`config.mk`:
```
export PLATFORM = ihp-sg13g2
export DESIGN_NAME = fifo_wr_burst_sched
export DESIGN_NICKNAME = d
export VERILOG_FILES = /design/src/rtl/fifo_wr_burst_sched.sv
export SDC_FILE = /design/constraint.sdc
export NUM_CORES = 1
export LEC_CHECK = 0
export BUFFER_PORTS_ARGS = -buffer_cell sg13g2_buf_4
export CAP_MARGIN = 20
export CORE_MARGIN = 20
export CORE_UTILIZATION = 45
export CTS_CLUSTER_SIZE = 8
export DETAILED_ROUTE_END_ITERATION = 16
export GPL_ROUTABILITY_DRIVEN = 0
export PLACE_DENSITY = 0.71
export REMOVE_ABC_BUFFERS = 1
export SLEW_MARGIN = 40
export SYNTH_ARGS = -nofsm -noshare
export SYNTH_HDL_FRONTEND = slang
export SYNTH_SLANG_ARGS = --single-unit
```
`constraint.sdc`:
```
create_clock -name wclk -period 1.3 [get_ports wclk]
set_clock_uncertainty 0.05 [all_clocks]
set_input_delay 0.195 -clock wclk [delete_from_list [all_inputs] [get_ports wclk]]
set_output_delay 0.195 -clock wclk [all_outputs]
set_load 0.03 [all_outputs]
```
`src/rtl/fifo_wr_burst_sched.sv`:
```
// Write-side burst scheduler for the async FIFO: paces upstream words into winc/wdata.
// Optional stall counter output enabled by defining FIFO_WR_STALL_COUNT_EN.
module fifo_wr_burst_sched #(
  parameter int unsigned DATASIZE     = 8,
  parameter int unsigned ADDRSIZE     = 10,
  parameter int unsigned WRITE_PERIOD = 2,
  parameter int unsigned BURST_LENGTH = 1024,
  parameter int unsigned CNTW         = 11
) (
  input  logic                wclk,
  input  logic                wrst,
  input  logic                start,
  input  logic                abort,
  input  logic [CNTW-1:0]     cfg_len,
  input  logic [3:0]          cfg_period,
  input  logic                s_valid,
  input  logic [DATASIZE-1:0] s_data,
  output logic                s_ready,
  input  logic                wfull,
  output logic                winc,
  output logic [DATASIZE-1:0] wdata,
  output logic                busy,
  output logic                done,
  output logic [CNTW-1:0]     words_written
`ifdef FIFO_WR_STALL_COUNT_EN
  ,
  output logic [15:0]         stall_cycles
`endif
);

  localparam logic [CNTW-1:0] DefLen    = CNTW'(BURST_LENGTH);
  localparam logic [3:0]      DefPeriod = 4'(WRITE_PERIOD);

  // Reject parameter sets that would let the word counter wrap or the gap overflow.
  if (ADDRSIZE == 0 || WRITE_PERIOD < 1 || WRITE_PERIOD > 15 ||
      (64'd1 << CNTW) <= 64'(BURST_LENGTH)) begin : g_bad_cfg
    $error("fifo_wr_burst_sched: illegal parameter combination");
  end

  typedef enum logic [0:0] {StIdle, StArmed} state_e;

  state_e          state_q, state_d;
  logic [CNTW-1:0] len_q, len_d;
  logic [3:0]      period_q, period_d;
  logic [3:0]      gap_q, gap_d;
  logic [CNTW-1:0] cnt_q, cnt_d;
  logic            done_q, done_d;

  always_comb begin
    state_d  = state_q;
    len_d    = len_q;
    period_d = period_q;
    gap_d    = gap_q;
    cnt_d    = cnt_q;
    done_d   = 1'b0;
    s_ready  = 1'b0;
    winc     = 1'b0;
    wdata    = s_data;
    unique case (state_q)
      StIdle: begin
        if (start && !abort) begin
          len_d    = (cfg_len == '0) ? DefLen : cfg_len;
          period_d = (cfg_period == '0) ? DefPeriod : cfg_period;
          cnt_d    = '0;
          gap_d    = '0;
          state_d  = StArmed;
        end
      end
      StArmed: begin
        s_ready = (gap_q == '0) && !wfull && !abort;
        winc    = s_valid && s_ready;
        if (winc) begin
          cnt_d = cnt_q + 1'b1;
          gap_d = period_q - 4'd1;
          if (cnt_d == len_q) begin
            state_d = StIdle;
            done_d  = 1'b1;
          end
        end else if (gap_q != '0) begin
          // Slot timer keeps running while data or FIFO space is missing.
          gap_d = gap_q - 4'd1;
        end
        if (abort) state_d = StIdle;
      end
      default: state_d = StIdle;
    endcase
  end

  always_ff @(posedge wclk) begin
    if (wrst) begin
      state_q  <= StIdle;
      len_q    <= '0;
      period_q <= '0;
      gap_q    <= '0;
      cnt_q    <= '0;
      done_q   <= 1'b0;
    end else begin
      state_q  <= state_d;
      len_q    <= len_d;
      period_q <= period_d;
      gap_q    <= gap_d;
      cnt_q    <= cnt_d;
      done_q   <= done_d;
    end
  end

  assign busy          = (state_q == StArmed);
  assign done          = done_q;
  assign words_written = cnt_q;

`ifdef FIFO_WR_STALL_COUNT_EN
  logic [15:0] stall_q, stall_d;

  always_comb begin
    stall_d = stall_q;
    if (state_q == StIdle) begin
      if (start && !abort) stall_d = '0;
    end else if (gap_q == '0 && s_valid && wfull && stall_q != 16'hFFFF) begin
      stall_d = stall_q + 16'd1;
    end
  end

  always_ff @(posedge wclk) begin
    if (wrst) stall_q <= '0;
    else      stall_q <= stall_d;
  end

  assign stall_cycles = stall_q;
`endif

endmodule

```
* Yosys cells after proc, flatten, opt, wreduce, memory -nomap -nowiden *
Index checks and enable logic that the tools add are counted.

word-level totals
  logic and storage cells = 46
  register bits = 32

operators by class
  reduce and logical (&&, ||, !) cells = 14
  equality and inequality tests = 4
  mux-type cells = 17
  bitwise operators = 2
  add/sub/neg operators = 3

operators with widths
  operator                                               number
  two-way mux 11 bit                                     3
  case mux 11 bit (2 select lines)                       1
  two-way mux 4 bit                                      4
  adder 11 x 1 -> 11 bit, second input constant          1
  equality test 11 bit                                   1
  logical NOT 11 bit                                     1
  logical NOT 4 bit                                      2
  case mux 4 bit (2 select lines)                        1
  subtractor 4 x 1 -> 4 bit, second input constant       2
  two-way mux 1 bit                                      7
  AND reduction 2 bit                                    3
  logical AND 1 bit                                      4
  nonzero test 4 bit                                     1
  inequality test 3 x 1 -> 1 bit, second input constant  1
  OR reduction 3 bit                                     1
  logical NOT 1 bit                                      2
  inequality test 2 x 1 -> 1 bit, second input constant  1
  inequality test 2 bit, second input constant           1
  inverter 1 bit                                         2
  case mux 1 bit (2 select lines)                        1

* Longest topological paths before layout *
Gate-level depths: netlist (run 1).

  depth in word-level cells = 7
  gate-level depth with buffers = 8

* Least setup slack after synthesis (run 1) *
OpenSTA, ideal clock, no wires.

  kind = register -> register
  from = register cnt_q[0] (netlist: words_written[0])
  to = register state_q (netlist: busy)
  setup slack = -140 ps
  cell stages (with the launch flop) = 9
  period minus slack after synthesis = 1440 ps
  arrival = 1264 ps
  data required time = 1124 ps
  cells stage by stage = dfrbpq_1 -> buf_8 -> nand3_1 -> buf_4 -> nor3_2 -> nand4_1 -> a221oi_1 -> and4_1 -> nor4_1

between the ends
  longest elaborated chain between the ends = 6

ends and longest elaborated chain
  element                          RTL line  text
  from (decl)                      46        logic [CNTW-1:0] cnt_q, cnt_d;
  from (signal assigned)           102       cnt_q <= cnt_d;
  adder 11 x 1 -> 11 bit           73        cnt_d = cnt_q + 1'b1;
  equality test 11 bit             75        if (cnt_d == len_q) begin
  two-way mux 1 bit                75
  two-way mux 1 bit                72        if (winc) begin
  two-way mux 1 bit                83        if (abort) state_d = StIdle;
  case mux 1 bit (2 select lines)  59        unique case (state_q)
  to (signal assigned)             91        state_q <= StIdle;
  to (signal assigned)             98        state_q <= state_d;
  to (decl)                        42        state_e state_q, state_d;

Every way passes these cells.
A chain may end at the register's enable or synchronous reset.

* Worst setup path in the final report (run 1) *
  from = register gap_q[2]
  to = output port winc

between the ends
  longest elaborated chain between the ends = 5

ends and longest elaborated chain
  element                          RTL line  text
  from (decl)                      45        logic [3:0] gap_q, gap_d;
  from (signal assigned)           101       gap_q <= gap_d;
  logical NOT 4 bit                70        s_ready = (gap_q == '0) && !wfull && !abort;
  logical AND 1 bit (2 in series)  70
  logical AND 1 bit                71        winc = s_valid && s_ready;
  two-way mux 1 bit                59
  to (decl)                        20        output logic winc,

Every way passes these cells.

==> results of run 1 <==
[worst max-delay path, stage by stage (launching register included)]
cell and delay, ns:
dfrbpq_2 0.18, or4_1 0.22, or2_1 0.12, nand2b_1 0.11
inv_2 0.06, buf_8 0.08, buf_16 0.07
[sequential cells by signal, indices dropped and copies added, names as in the netlist]
signal and flops:
len_q 11, busy 1, done 1, gap_q 4
period_q 4, words_written 11
[layout make-up]
type | instances | area (um^2)
Timing Repair Buffer | 75 | 889
Multi-Input combinational cell | 184 | 1790
Sequential cell | 32 | 1570
Fill cell | 408 | 2680
Tie cell | 32 | 232
Inverter | 8 | 45.4
Clock buffer | 9 | 131
[layer usage]
metal   up-vias  global-route usage (%)
Metal1     1025                       -
Metal2      830                    16.7
Metal3       32                    9.96
Metal4        0                       0
Metal5        -                       0
[synth_stat cells, types with 6 or more instances]
cell      count
inv_1         8
xnor2_1       6
o21ai_1      17
buf_1        18
nand2_1      33
nor2_1       21
nor3_1       11
nand3b_1      7
a21oi_1      34
nand3_1       7
nand2b_1      7
dfrbpq_1     32
[where the power goes]
group          internal [uW]  switching, uW
sequential              1360           13.0
clock                    252            220
combinational           83.3           88.6
[repair_timing]
| action | in CTS | in global routing |
|---|---|---|
| endpoints found under the setup margin | 3 | 16 |
| resized for setup | 10 | 14 |
| setup buffers | 2 | 5 |
| pin swaps | 2 | 12 |
| gates cloned | 0 | 0 |
[kinds of logic (layout without fill, tap and decap cells)]
| group | after synthesis | after routing |
|---|---|---|
| AOI/OAI and AO/OA | 58 | 58 |
| xor gates and xnor gates | 9 | 9 |
| buffers and inverters | 28 | 92 |
| DFF | 32 | 32 |
| muxes | 4 | 4 |
| other | 1 | 32 |
| and+or+nand+nor | 113 | 113 |
[path summary, 6_finish.rpt]
path                              endpoint  slack, ns             startpoint
max                                   winc      0.008  gap_q[2]$_SDFFE_PP0P_
max reg2reg  words_written[4]$_SDFFE_PP0P_       0.03  gap_q[2]$_SDFFE_PP0P_
min                        busy$_SDFF_PP0_       0.08                  abort
min reg2reg          len_q[9]$_SDFFE_PP0P_       0.26  len_q[9]$_SDFFE_PP0P_
[metrics by stage]
stage	setup TNS [ns]	utilization (%)	area (um^2)	total power (uW)	instances
final	0	63.5	4660	2020	340
after global routing	-0.441	63.5	4660	2090	340
after CTS	-0.0165	62.1	4560	2030	335
after detailed placement	0	59.3	4360	1550	324
after global placement	0	59.3	4360	1550	324
after floorplan	-4.03	-	3610	1470	256
==> impl_summary.txt, run 1 <==
----------------------------------------------------
[STA]
  Endpoints failing setup ... 0
  Unrepaired setup endpoints after global routing ... true
  Hold Worst Slack ... 0.0762 ns
  Pin slew with the least headroom to its limit ... 0.206 ns
  Fin. Hold Viols ... 0
  Final Max Tran Viols ... 0
  Fraction of the cycle the final worst path needs ... 99.4%
  Worst slew margin relative to its limit ... 91.8%
  Number of max-fanout violations in the final report ... 0
  Final worst path period need ... roughly 1.3 ns
  Setup ws final ... between 0.008 and 0.009 ns
  Highest attainable clock frequency ... 774 MHz

[Synth]
  Count of unique library cells instantiated by Yosys ... 29
  Area fraction in compound gates after synthesis ... 15.5%
  Mux contribution to synthesized area ... 2.05%
  Count of state elements after synthesis ... 32
  Most common flop cell mapped by yosys ... dfrbpq_1
  Yosys warning total ... 1
  Post-Synthesis Mean Instance Area ... 14.5 um^2
  Leading area contributor after synthesis ... dfrbpq_1
  Area of the mapped netlist ... 3550 um^2
  Area share of and/or/nand/nor cells after synthesis ... between 20% and 30%
  Cells after Synth ... 245
  Largest family of logic cells by synthesized area ... simple AND/OR/NAND/NOR gates
  Post-synth top area share ... 44.2%
  XOR/XNOR Fraction of Synth Area ... 3.68%
  Top cells by area in the synthesized netlist ... dfrbpq_1, a21oi_1, nand2_1
  Share of the yosys chip area belonging to registers ... between 40% and 50%

[Place]
  Count of input and output buffers ... 35
  HPWL after detailed placement ... just under 6 mm
  Worst Setup Slack post-DPL ... 0.00767 ns

[Final layout]
  Share of cells above drive strength 1 ... about a fifth
  Nets ... 371
  Number of diodes added for antenna fixing ... 0
  Most frequent standard cell in the layout excluding fill and tap cells ... buf_4
  Top library cells by usage in the layout, fill and taps aside ... buf_4, nand2_1, a21oi_1, tiehi, dfrbpq_1
  Synth-to-layout area growth ... 31.3%

[Floorplan]
  Core area ... 7340 um^2
  Overall die width ... between 100 and 150 um
  Die area ... 16600 um^2
  Number of standard-cell rows in the floorplan ... 22
  Die outline height ... 129 um
  Effective utilization at floorplan ... 48.3%
  I/O Pins ... 52
  Tap cells ... 0

[Clock tree]
  H-tree depth ... 3
  Clock tree buffer depth ... 2
  Number of CTS-inserted buffers ... 9
  Clock tree from TritonCTS ... done
  Worst-path clk slew ... about 0.04 ns
  Worst-Skew Late Latency ... 0.22 ns
  Post-cts hold buffer count ... 0
  Clock root buffer master ... buf_4
  TritonCTS sink count ... 32

[Route]
  Vias per std cell ... 5.55
  Remaining antenna violation count after routing ... 0
  Drt first-iter violations ... 92
  Number of detailed-route iterations in the first pass ... 4
  Top layer used by detailed routing ... Metal4
  Wire length on Metal2 ... slightly above 4 mm
  Routed wire length on Metal4 ... about 230 um
  Detailed Route WL ... 7.41 mm
  Routed wire per std cell ... ~22 um
  Number of vias after detailed routing ... between 1500 and 2000
  Sum of Metal3 wire segment lengths after detailed routing ... 3.12 mm
  Post-route DRC violation count ... 0

[Worst setup path]
  Nature of the critical path endpoint ... primary output
  Worst EP arrival ... 1.05 ns
  Startpoint types ... flop
  Required time at the endpoint of the critical path ... 1.05 ns
  Critical Setup Path Class ... flop to primary output
  Maximum fanout count along the critical path ... 4
  Worst reg-to-reg path cell count ... 9

[GRT]
  Pin count of the biggest net entering global routing ... 9
  All-Layer GR Usage ... 6.47%
  Initial antenna violation count ... 0
  Wire length of the first global-routing pass ... 11.7 mm
  Via count of the first global-routing pass ... 1970
  Total congestion overflow after global routing ... 0

[Worst hold path]
  Worst hold path class ... primary input to flop
  Worst hold path depth ... 2

[Flow run]
  Number of violations of the max-capacitance limit ... 0

[Power and ir drop]
  Peak supply drop ... 5.89 mV
  Power density relative to cell area ... between 400 and 500 nW/um^2
  Leakage dissipation ... 0.190 uW

[Outcome]
  Run status ... finished clean

----------------------------------------------------
Power figures use the tool's default switching activity.
==> inputs of run 2 (changes only) <==
PLACE_DENSITY = 0.68   (was 0.71)
clock period = 1.5 ns   (was 1.3 ns; I/O delays follow)
==> run 2 against run 1 <==
Routed wire length fell by 5.6%. Die area did not move. Power fell by 14%. Critical path type unchanged. Sequential power fell by 14%.
==> impl_summary.txt, run 2 (synthesis gave the netlist of run 1 again) <==
----------------------------------------------------
[Final layout]
  Final Instance Area ... 4440 um^2 (was 4660 um^2)
  Number of diodes added for antenna fixing ... 0 (unchanged)
  Synth-to-layout area growth ... 25.2% (was 31.3%)
  Share of cells above drive strength 1 ... 15.4% (was 19.1%)
  Nets ... 355 (was 371)
  Top library cells by usage in the layout, fill and taps aside ... buf_4, a21oi_1, nand2_1 (was buf_4, nand2_1, a21oi_1, tiehi, dfrbpq_1)
  Most frequent standard cell in the layout excluding fill and tap cells ... buf_4 (unchanged)

[STA]
  Unrepaired setup endpoints after global routing ... false (was true)
  Endpoints failing setup ... 0 (unchanged)
  Number of max-fanout violations in the final report ... 0 (unchanged)
  Pin slew with the least headroom to its limit ... 0.278 ns (was 0.206 ns)
  Fin. Hold Viols ... 0 (unchanged)
  Highest attainable clock frequency ... 700 MHz
  Fraction of the cycle the final worst path needs ... a little over nine tenths
  Final worst path period need ... 1.43 ns
  Worst slew margin relative to its limit ... 88.9% (was 91.8%)
  Final Max Tran Viols ... 0 (unchanged)

[Place]
  Placed Area ... 4290 um^2 (was 4360 um^2)
  HPWL after detailed placement ... 5.61 mm (was 5.83 mm)
  Count of input and output buffers ... 35 (unchanged)

[Floorplan]
  Tap cells ... 0 (unchanged)
  Effective utilization at floorplan ... 48.3% (unchanged)
  Number of standard-cell rows in the floorplan ... 22 (unchanged)
  Overall die width ... 129 um (unchanged)
  I/O Pins ... 52 (unchanged)
  Die area ... 16600 um^2 (unchanged)
  Core area ... 7340 um^2 (unchanged)
  Die outline height ... 129 um (unchanged)

[Worst setup path]
  Required time at the endpoint of the critical path ... 1.22 ns (was 1.05 ns)
  Worst EP arrival ... 1.15 ns (was 1.05 ns)
  Maximum fanout count along the critical path ... 8 (was 4)
  Nature of the critical path endpoint ... primary output (unchanged)
  Critical Setup Path Class ... flop to primary output (unchanged)
  Startpoint types ... flop (unchanged)

[Clock tree]
  Number of CTS-inserted buffers ... 9 (unchanged)
  H-tree depth ... 3 (unchanged)
  Worst-path clk slew ... 0.04 ns (about the same)
  Buffers inserted during post-CTS setup optimization ... 0 (was 2)
  Clock tree from TritonCTS ... done (unchanged)
  Worst-Skew Late Latency ... 0.21 ns (was 0.22 ns)
  Clock root buffer master ... buf_4 (unchanged)
  TritonCTS sink count ... 32 (unchanged)
  Clock tree buffer depth ... 2 (unchanged)

[Power and ir drop]
  Peak supply drop ... 4.62 mV (was 5.89 mV)
  Power density relative to cell area ... 393 nW/um^2 (was 433 nW/um^2)
  Power, Total ... 1750 uW (was 2020 uW)
  Leakage dissipation ... 0.198 uW (was 0.190 uW)

[Route]
  Routed wire per std cell ... 21.6 um (was 21.8 um)
  Post-route DRC violation count ... 0 (unchanged)
  Remaining antenna violation count after routing ... 0 (unchanged)
  Number of detailed-route iterations in the first pass ... 4 (unchanged)
  Number of vias after detailed routing ... 1805 (was 1887)
  Drt first-iter violations ... 60 (was 92)
  Vias per std cell ... 5.57 (was 5.55)
  Detailed Route WL ... 6.99 mm (was 7.41 mm)

[Outcome]
  Run status ... finished clean (unchanged)

[Worst hold path]
  Worst hold path class ... primary input to flop (unchanged)

[GRT]
  Pin count of the biggest net entering global routing ... 9 (unchanged)
  Initial antenna violation count ... 0 (unchanged)
  Total congestion overflow after global routing ... 0 (unchanged)
  Wire length of the first global-routing pass ... 11.4 mm (was 11.7 mm)
  Via count of the first global-routing pass ... 1944 (was 1970)
  All-Layer GR Usage ... 6.25% (was 6.47%)

[Flow run]
  Number of violations of the max-capacitance limit ... 0 (unchanged)

----------------------------------------------------
run 2: cell types whose count changed in the layout (fill, tap and decap cells not counted), moves of 2 or more:
cell | previous run | this run
buf_2 | 7 | 1
buf_1 | 29 | 22
nor2_2 | 4 | 0
nor2_1 | 17 | 21
a21oi_2 | 2 | 0
a21oi_1 | 32 | 34
run 2: layer usage:
layer	up-vias	routed length, um	global-route usage, %
Metal5	-	0	0
Metal4	0	157	0
Metal3	17	2980	10.0
Metal2	798	3850	15.6
Metal1	990	-	-
run 2: metrics by stage:
stage	hold slack (ns)	worst slack [ns]	std cells	util, %	setup TNS, ns
2_1_floorplan	0.228	-0.196	256	-	-1.36
3_3_place_gp	0.248	0.118	315	58.4	0
3_5_place_dp	0.253	0.106	315	58.4	0
4_1_cts	0.0895	0.0214	324	60.3	0
5_1_grt	0.0797	0.00156	324	60.5	0
6_report	0.101	0.0704	324	60.5	0
run 2: timing repair:
item / in CTS / in global routing
resized for setup: 2 / 3
hold buffers: 0 / 0
cloned: 0 / 0
setup endpoints to repair: 1 / 1
run 2: final timing paths:
kind | endpoint | slack, ns | from | depth (start not counted)
worst max-delay path | winc | 0.07 | gap_q[0]$_SDFFE_PP0P_ | 6
worst min-delay path | len_q[8]$_SDFFE_PP0P_ | 0.10 | wrst | 2
worst max register to register | words_written[1]$_SDFFE_PP0P_ | 0.08 | gap_q[0]$_SDFFE_PP0P_ | 8
worst min register to register | period_q[3]$_SDFFE_PP0P_ | 0.26 | period_q[3]$_SDFFE_PP0P_ | 2
run 2: worst max-delay path, stage by stage (launching register included):
cell and delay [ns]:
dfrbpq_2 0.21, or4_1 0.22, or2_1 0.14, nand2b_1 0.12
inv_2 0.05, buf_8 0.08, buf_4 0.11
run 2: cell type report:
| class | count | area (um^2) |
|---|---|---|
| Clock buffer | 9 | 131 |
| Fill cell | 426 | 2900 |
| Inverter | 8 | 45.4 |
| Multi-Input combinational cell | 184 | 1760 |
| Sequential cell | 32 | 1570 |
| Tie cell | 32 | 232 |
| Timing Repair Buffer | 59 | 700 |
run 2: power breakdown:
group	internal, uW	switching, uW	total, uW
Combinational	65.0	71.6	137
Sequential	1180	13.2	1190
Clock	219	196	415
Total	1460	281	1750
==> inputs of run 3 (changes only) <==
CORE_MARGIN = not set   (was 20)
==> run 3 against run 2 <==
Combinational power is essentially flat. Die area shrank 7.6%. Sequential share of layout area shrank 0.24 points. First-iteration DRC count grew 85%. Design area grew 0.57%. Utilization shrank 2.3 points. Critical path depth is the same. Via count grew 1.1%.
==> impl_summary.txt, run 3 (synthesis gave the netlist of run 1 again) <==
----------------------------------------------------
[Clock tree]
  Clock tree from TritonCTS ... done (unchanged)
  TritonCTS sink count ... 32 (unchanged)
  Post-cts hold buffer count ... 0 (unchanged)
  Worst-Skew Late Latency ... 0.22 ns (was 0.21 ns)
  Number of CTS-inserted buffers ... 9 (unchanged)
  Worst-path clk slew ... 0.04 ns (about the same)
  H-tree depth ... 3 (unchanged)
  Clock tree buffer depth ... 2 (unchanged)
  Clock root buffer master ... buf_4 (unchanged)

[Worst setup path]
  Nature of the critical path endpoint ... primary output (unchanged)
  Startpoint types ... flop (unchanged)
  Required time at the endpoint of the critical path ... 1.22 ns (about the same)
  Slack of the worst reg-to-reg path ... 0.12 ns (was 0.08 ns)
  Endpoint of the most critical register-to-register path ... words_written[10]$_SDFFE_PP0P_ (was words_written[1]$_SDFFE_PP0P_)
  Maximum fanout count along the critical path ... 8 (unchanged)
  Critical Setup Path Class ... flop to primary output (unchanged)
  Crit Reg-Reg Startpoint ... gap_q[0]$_SDFFE_PP0P_ (unchanged)
  Worst reg-to-reg path cell count ... 8 (unchanged)
  Worst EP arrival ... 1.14 ns (was 1.15 ns)

[Final layout]
  Nets ... 357 (was 355)
  Top library cells by usage in the layout, fill and taps aside ... buf_4, a21oi_1, nand2_1 (unchanged)
  Synth-to-layout area growth ... 25.9% (was 25.2%)
  Final core area utilization ... 58.2% (was 60.5%)
  Count of fill cells added during filler insertion ... 447 (was 426)
  Area occupied by multi-input gates ... 1770 um^2 (was 1760 um^2)
  Register area ... 1570 um^2 (about the same)
  Share of cells above drive strength 1 ... 16.3% (was 15.4%)
  Number of diodes added for antenna fixing ... 0 (unchanged)
  Most frequent standard cell in the layout excluding fill and tap cells ... buf_4 (unchanged)

[Route]
  Drt first-iter violations ... 111 (was 60)
  Number of vias after detailed routing ... 1825 (was 1805)
  Remaining antenna violation count after routing ... 0 (unchanged)
  Vias per std cell ... 5.60 (was 5.57)
  Detailed Route WL ... 6.85 mm (was 6.99 mm)
  Number of detailed-route iterations in the first pass ... 4 (unchanged)
  Post-route DRC violation count ... 0 (unchanged)
  Routed wire per std cell ... 21.0 um (was 21.6 um)

[STA]
  Final Max Tran Viols ... 0 (unchanged)
  Highest attainable clock frequency ... 707 MHz (was 700 MHz)
  Fraction of the cycle the final worst path needs ... 94.3% (was 95.3%)
  Number of max-fanout violations in the final report ... 0 (unchanged)
  Fin. Hold Viols ... 0 (unchanged)
  Setup ws final ... 0.0848 ns (was 0.0704 ns)
  Worst slew margin relative to its limit ... 88.4% (was 88.9%)
  Endpoints failing setup ... 0 (unchanged)
  Final worst path period need ... 1.42 ns (was 1.43 ns)
  Final-layout setup total negative slack ... 0 ns (unchanged)
  Pin slew with the least headroom to its limit ... 0.290 ns (was 0.278 ns)

[GRT]
  Via count of the first global-routing pass ... 1914 (was 1944)
  Wire length of the first global-routing pass ... 11.2 mm (was 11.4 mm)
  Total congestion overflow after global routing ... 0 (unchanged)
  All-Layer GR Usage ... 6.49% (was 6.25%)
  Pin count of the biggest net entering global routing ... 9 (unchanged)
  Initial antenna violation count ... 0 (unchanged)

[Floorplan]
  Number of standard-cell rows in the floorplan ... 23 (was 22)
  Overall die width ... 124 um (was 129 um)
  Die outline height ... 124 um (was 129 um)
  Tap cells ... 0 (unchanged)
  Core area ... 7680 um^2 (was 7340 um^2)
  Effective utilization at floorplan ... 46.2% (was 48.3%)
  I/O Pins ... 52 (unchanged)
  Die area ... 15300 um^2 (was 16600 um^2)

[Worst hold path]
  Worst hold path depth ... 2 (unchanged)
  HP Start ... wrst (unchanged)
  Hold Crit Endpoint ... words_written[8]$_SDFFE_PP0P_ (was len_q[8]$_SDFFE_PP0P_)
  Worst hold path class ... primary input to flop (unchanged)

[Place]
  Worst Setup Slack post-DPL ... 0.108 ns (was 0.106 ns)
  Count of input and output buffers ... 35 (unchanged)
  HPWL after detailed placement ... 5.52 mm (was 5.61 mm)

[Power and ir drop]
  Leakage dissipation ... 0.217 uW (was 0.198 uW)
  Clock network fraction of design power ... 23.8% (about the same)
  Net load switching power ... 282 uW (was 281 uW)
  Design internal power ... 1470 uW (was 1460 uW)
  Sequential power share ... 68.2% (was 68.4%)
  Part of the power in combinational logic ... 7.9% (was 7.8%)
  Power density relative to cell area ... 391 nW/um^2 (was 393 nW/um^2)
  Sw Ratio ... 16.1% (about the same)
  Peak supply drop ... 4.67 mV (was 4.62 mV)

[Flow run]
  Number of violations of the max-capacitance limit ... 0 (unchanged)

[Outcome]
  Run status ... finished clean (unchanged)

----------------------------------------------------
## run 3: cell types whose count changed in the layout (fill, tap and decap cells not counted)
cell / before / now
dfrbpq_2: 2 / 1
dfrbpq_1: 30 / 31
buf_2: 1 / 3
nand2b_1: 7 / 6
nand2b_2: 0 / 1
nor2_1: 21 / 20
nor2_2: 0 / 1
## run 3: what timing repair did
item                                    in CTS  in global routing
setup buffers                                1                  1
pin swaps                                    0                  1
endpoints found under the setup margin       1                  4
gates resized for setup                      1                  5
## run 3: final cells by class
type,count,share of cell area [%]
multi-input combinational,184,39.6
sequential,32,35.1
timing repair buffer,61,16.1
tie,32,5.20
clock buffer,9,2.92
inverter,8,1.02
## run 3: layer usage
layer   track usage (%)  vias to the layer above  wire [um]
Metal1                -                      992          -
Metal2             16.5                      811       3730
Metal3             10.2                       22       3060
Metal4                0                        0         56
Metal5                0                        -          0
## run 3: power by group through the flow
stage,sequential (uW),clock [uW],combinational [uW]
2_1_floorplan,1200,0,70.1
3_3_place_gp,1200,0,135
3_5_place_dp,1210,0,136
4_1_cts,1190,431,137
5_1_grt,1190,460,156
6_report,1190,417,139
## run 3: how the worst max path moves through the flow
stage	slack, ns	end	start	depth (start not counted)
final	0.08	winc	gap_q[0]$_SDFFE_PP0P_	6
after global routing	-0.01	busy$_SDFF_PP0_	words_written[0]$_SDFFE_PP0P_	8
after CTS	0.01	winc	gap_q[0]$_SDFFE_PP0P_	6
after detailed placement	0.11	words_written[2]$_SDFFE_PP0P_	gap_q[0]$_SDFFE_PP0P_	8
after global placement	0.12	words_written[2]$_SDFFE_PP0P_	gap_q[0]$_SDFFE_PP0P_	8
after floorplan	-0.20	words_written[3]$_SDFFE_PP0P_	gap_q[0]$_SDFFE_PP0P_	8
## run 3: stage by stage
| step | hold WS (ns) | area [um^2] | total power, uW | cells |
|---|---|---|---|---|
| floorplan | 0.228 | 3610 | 1270 | 256 |
| detailed placement | 0.253 | 4290 | 1340 | 315 |
| CTS | 0.0947 | 4440 | 1760 | 325 |
| global placement | 0.246 | 4290 | 1340 | 315 |
| finish | 0.0996 | 4470 | 1750 | 326 |
| global route | 0.0878 | 4470 | 1810 | 326 |
## run 3: worst max-delay path, stage by stage, from the launching register on
cell and delay, ns:
dfrbpq_2 0.21, or4_1 0.22, or2_1 0.13, nand2b_2 0.12, inv_2 0.05, buf_8 0.08, buf_4 0.11
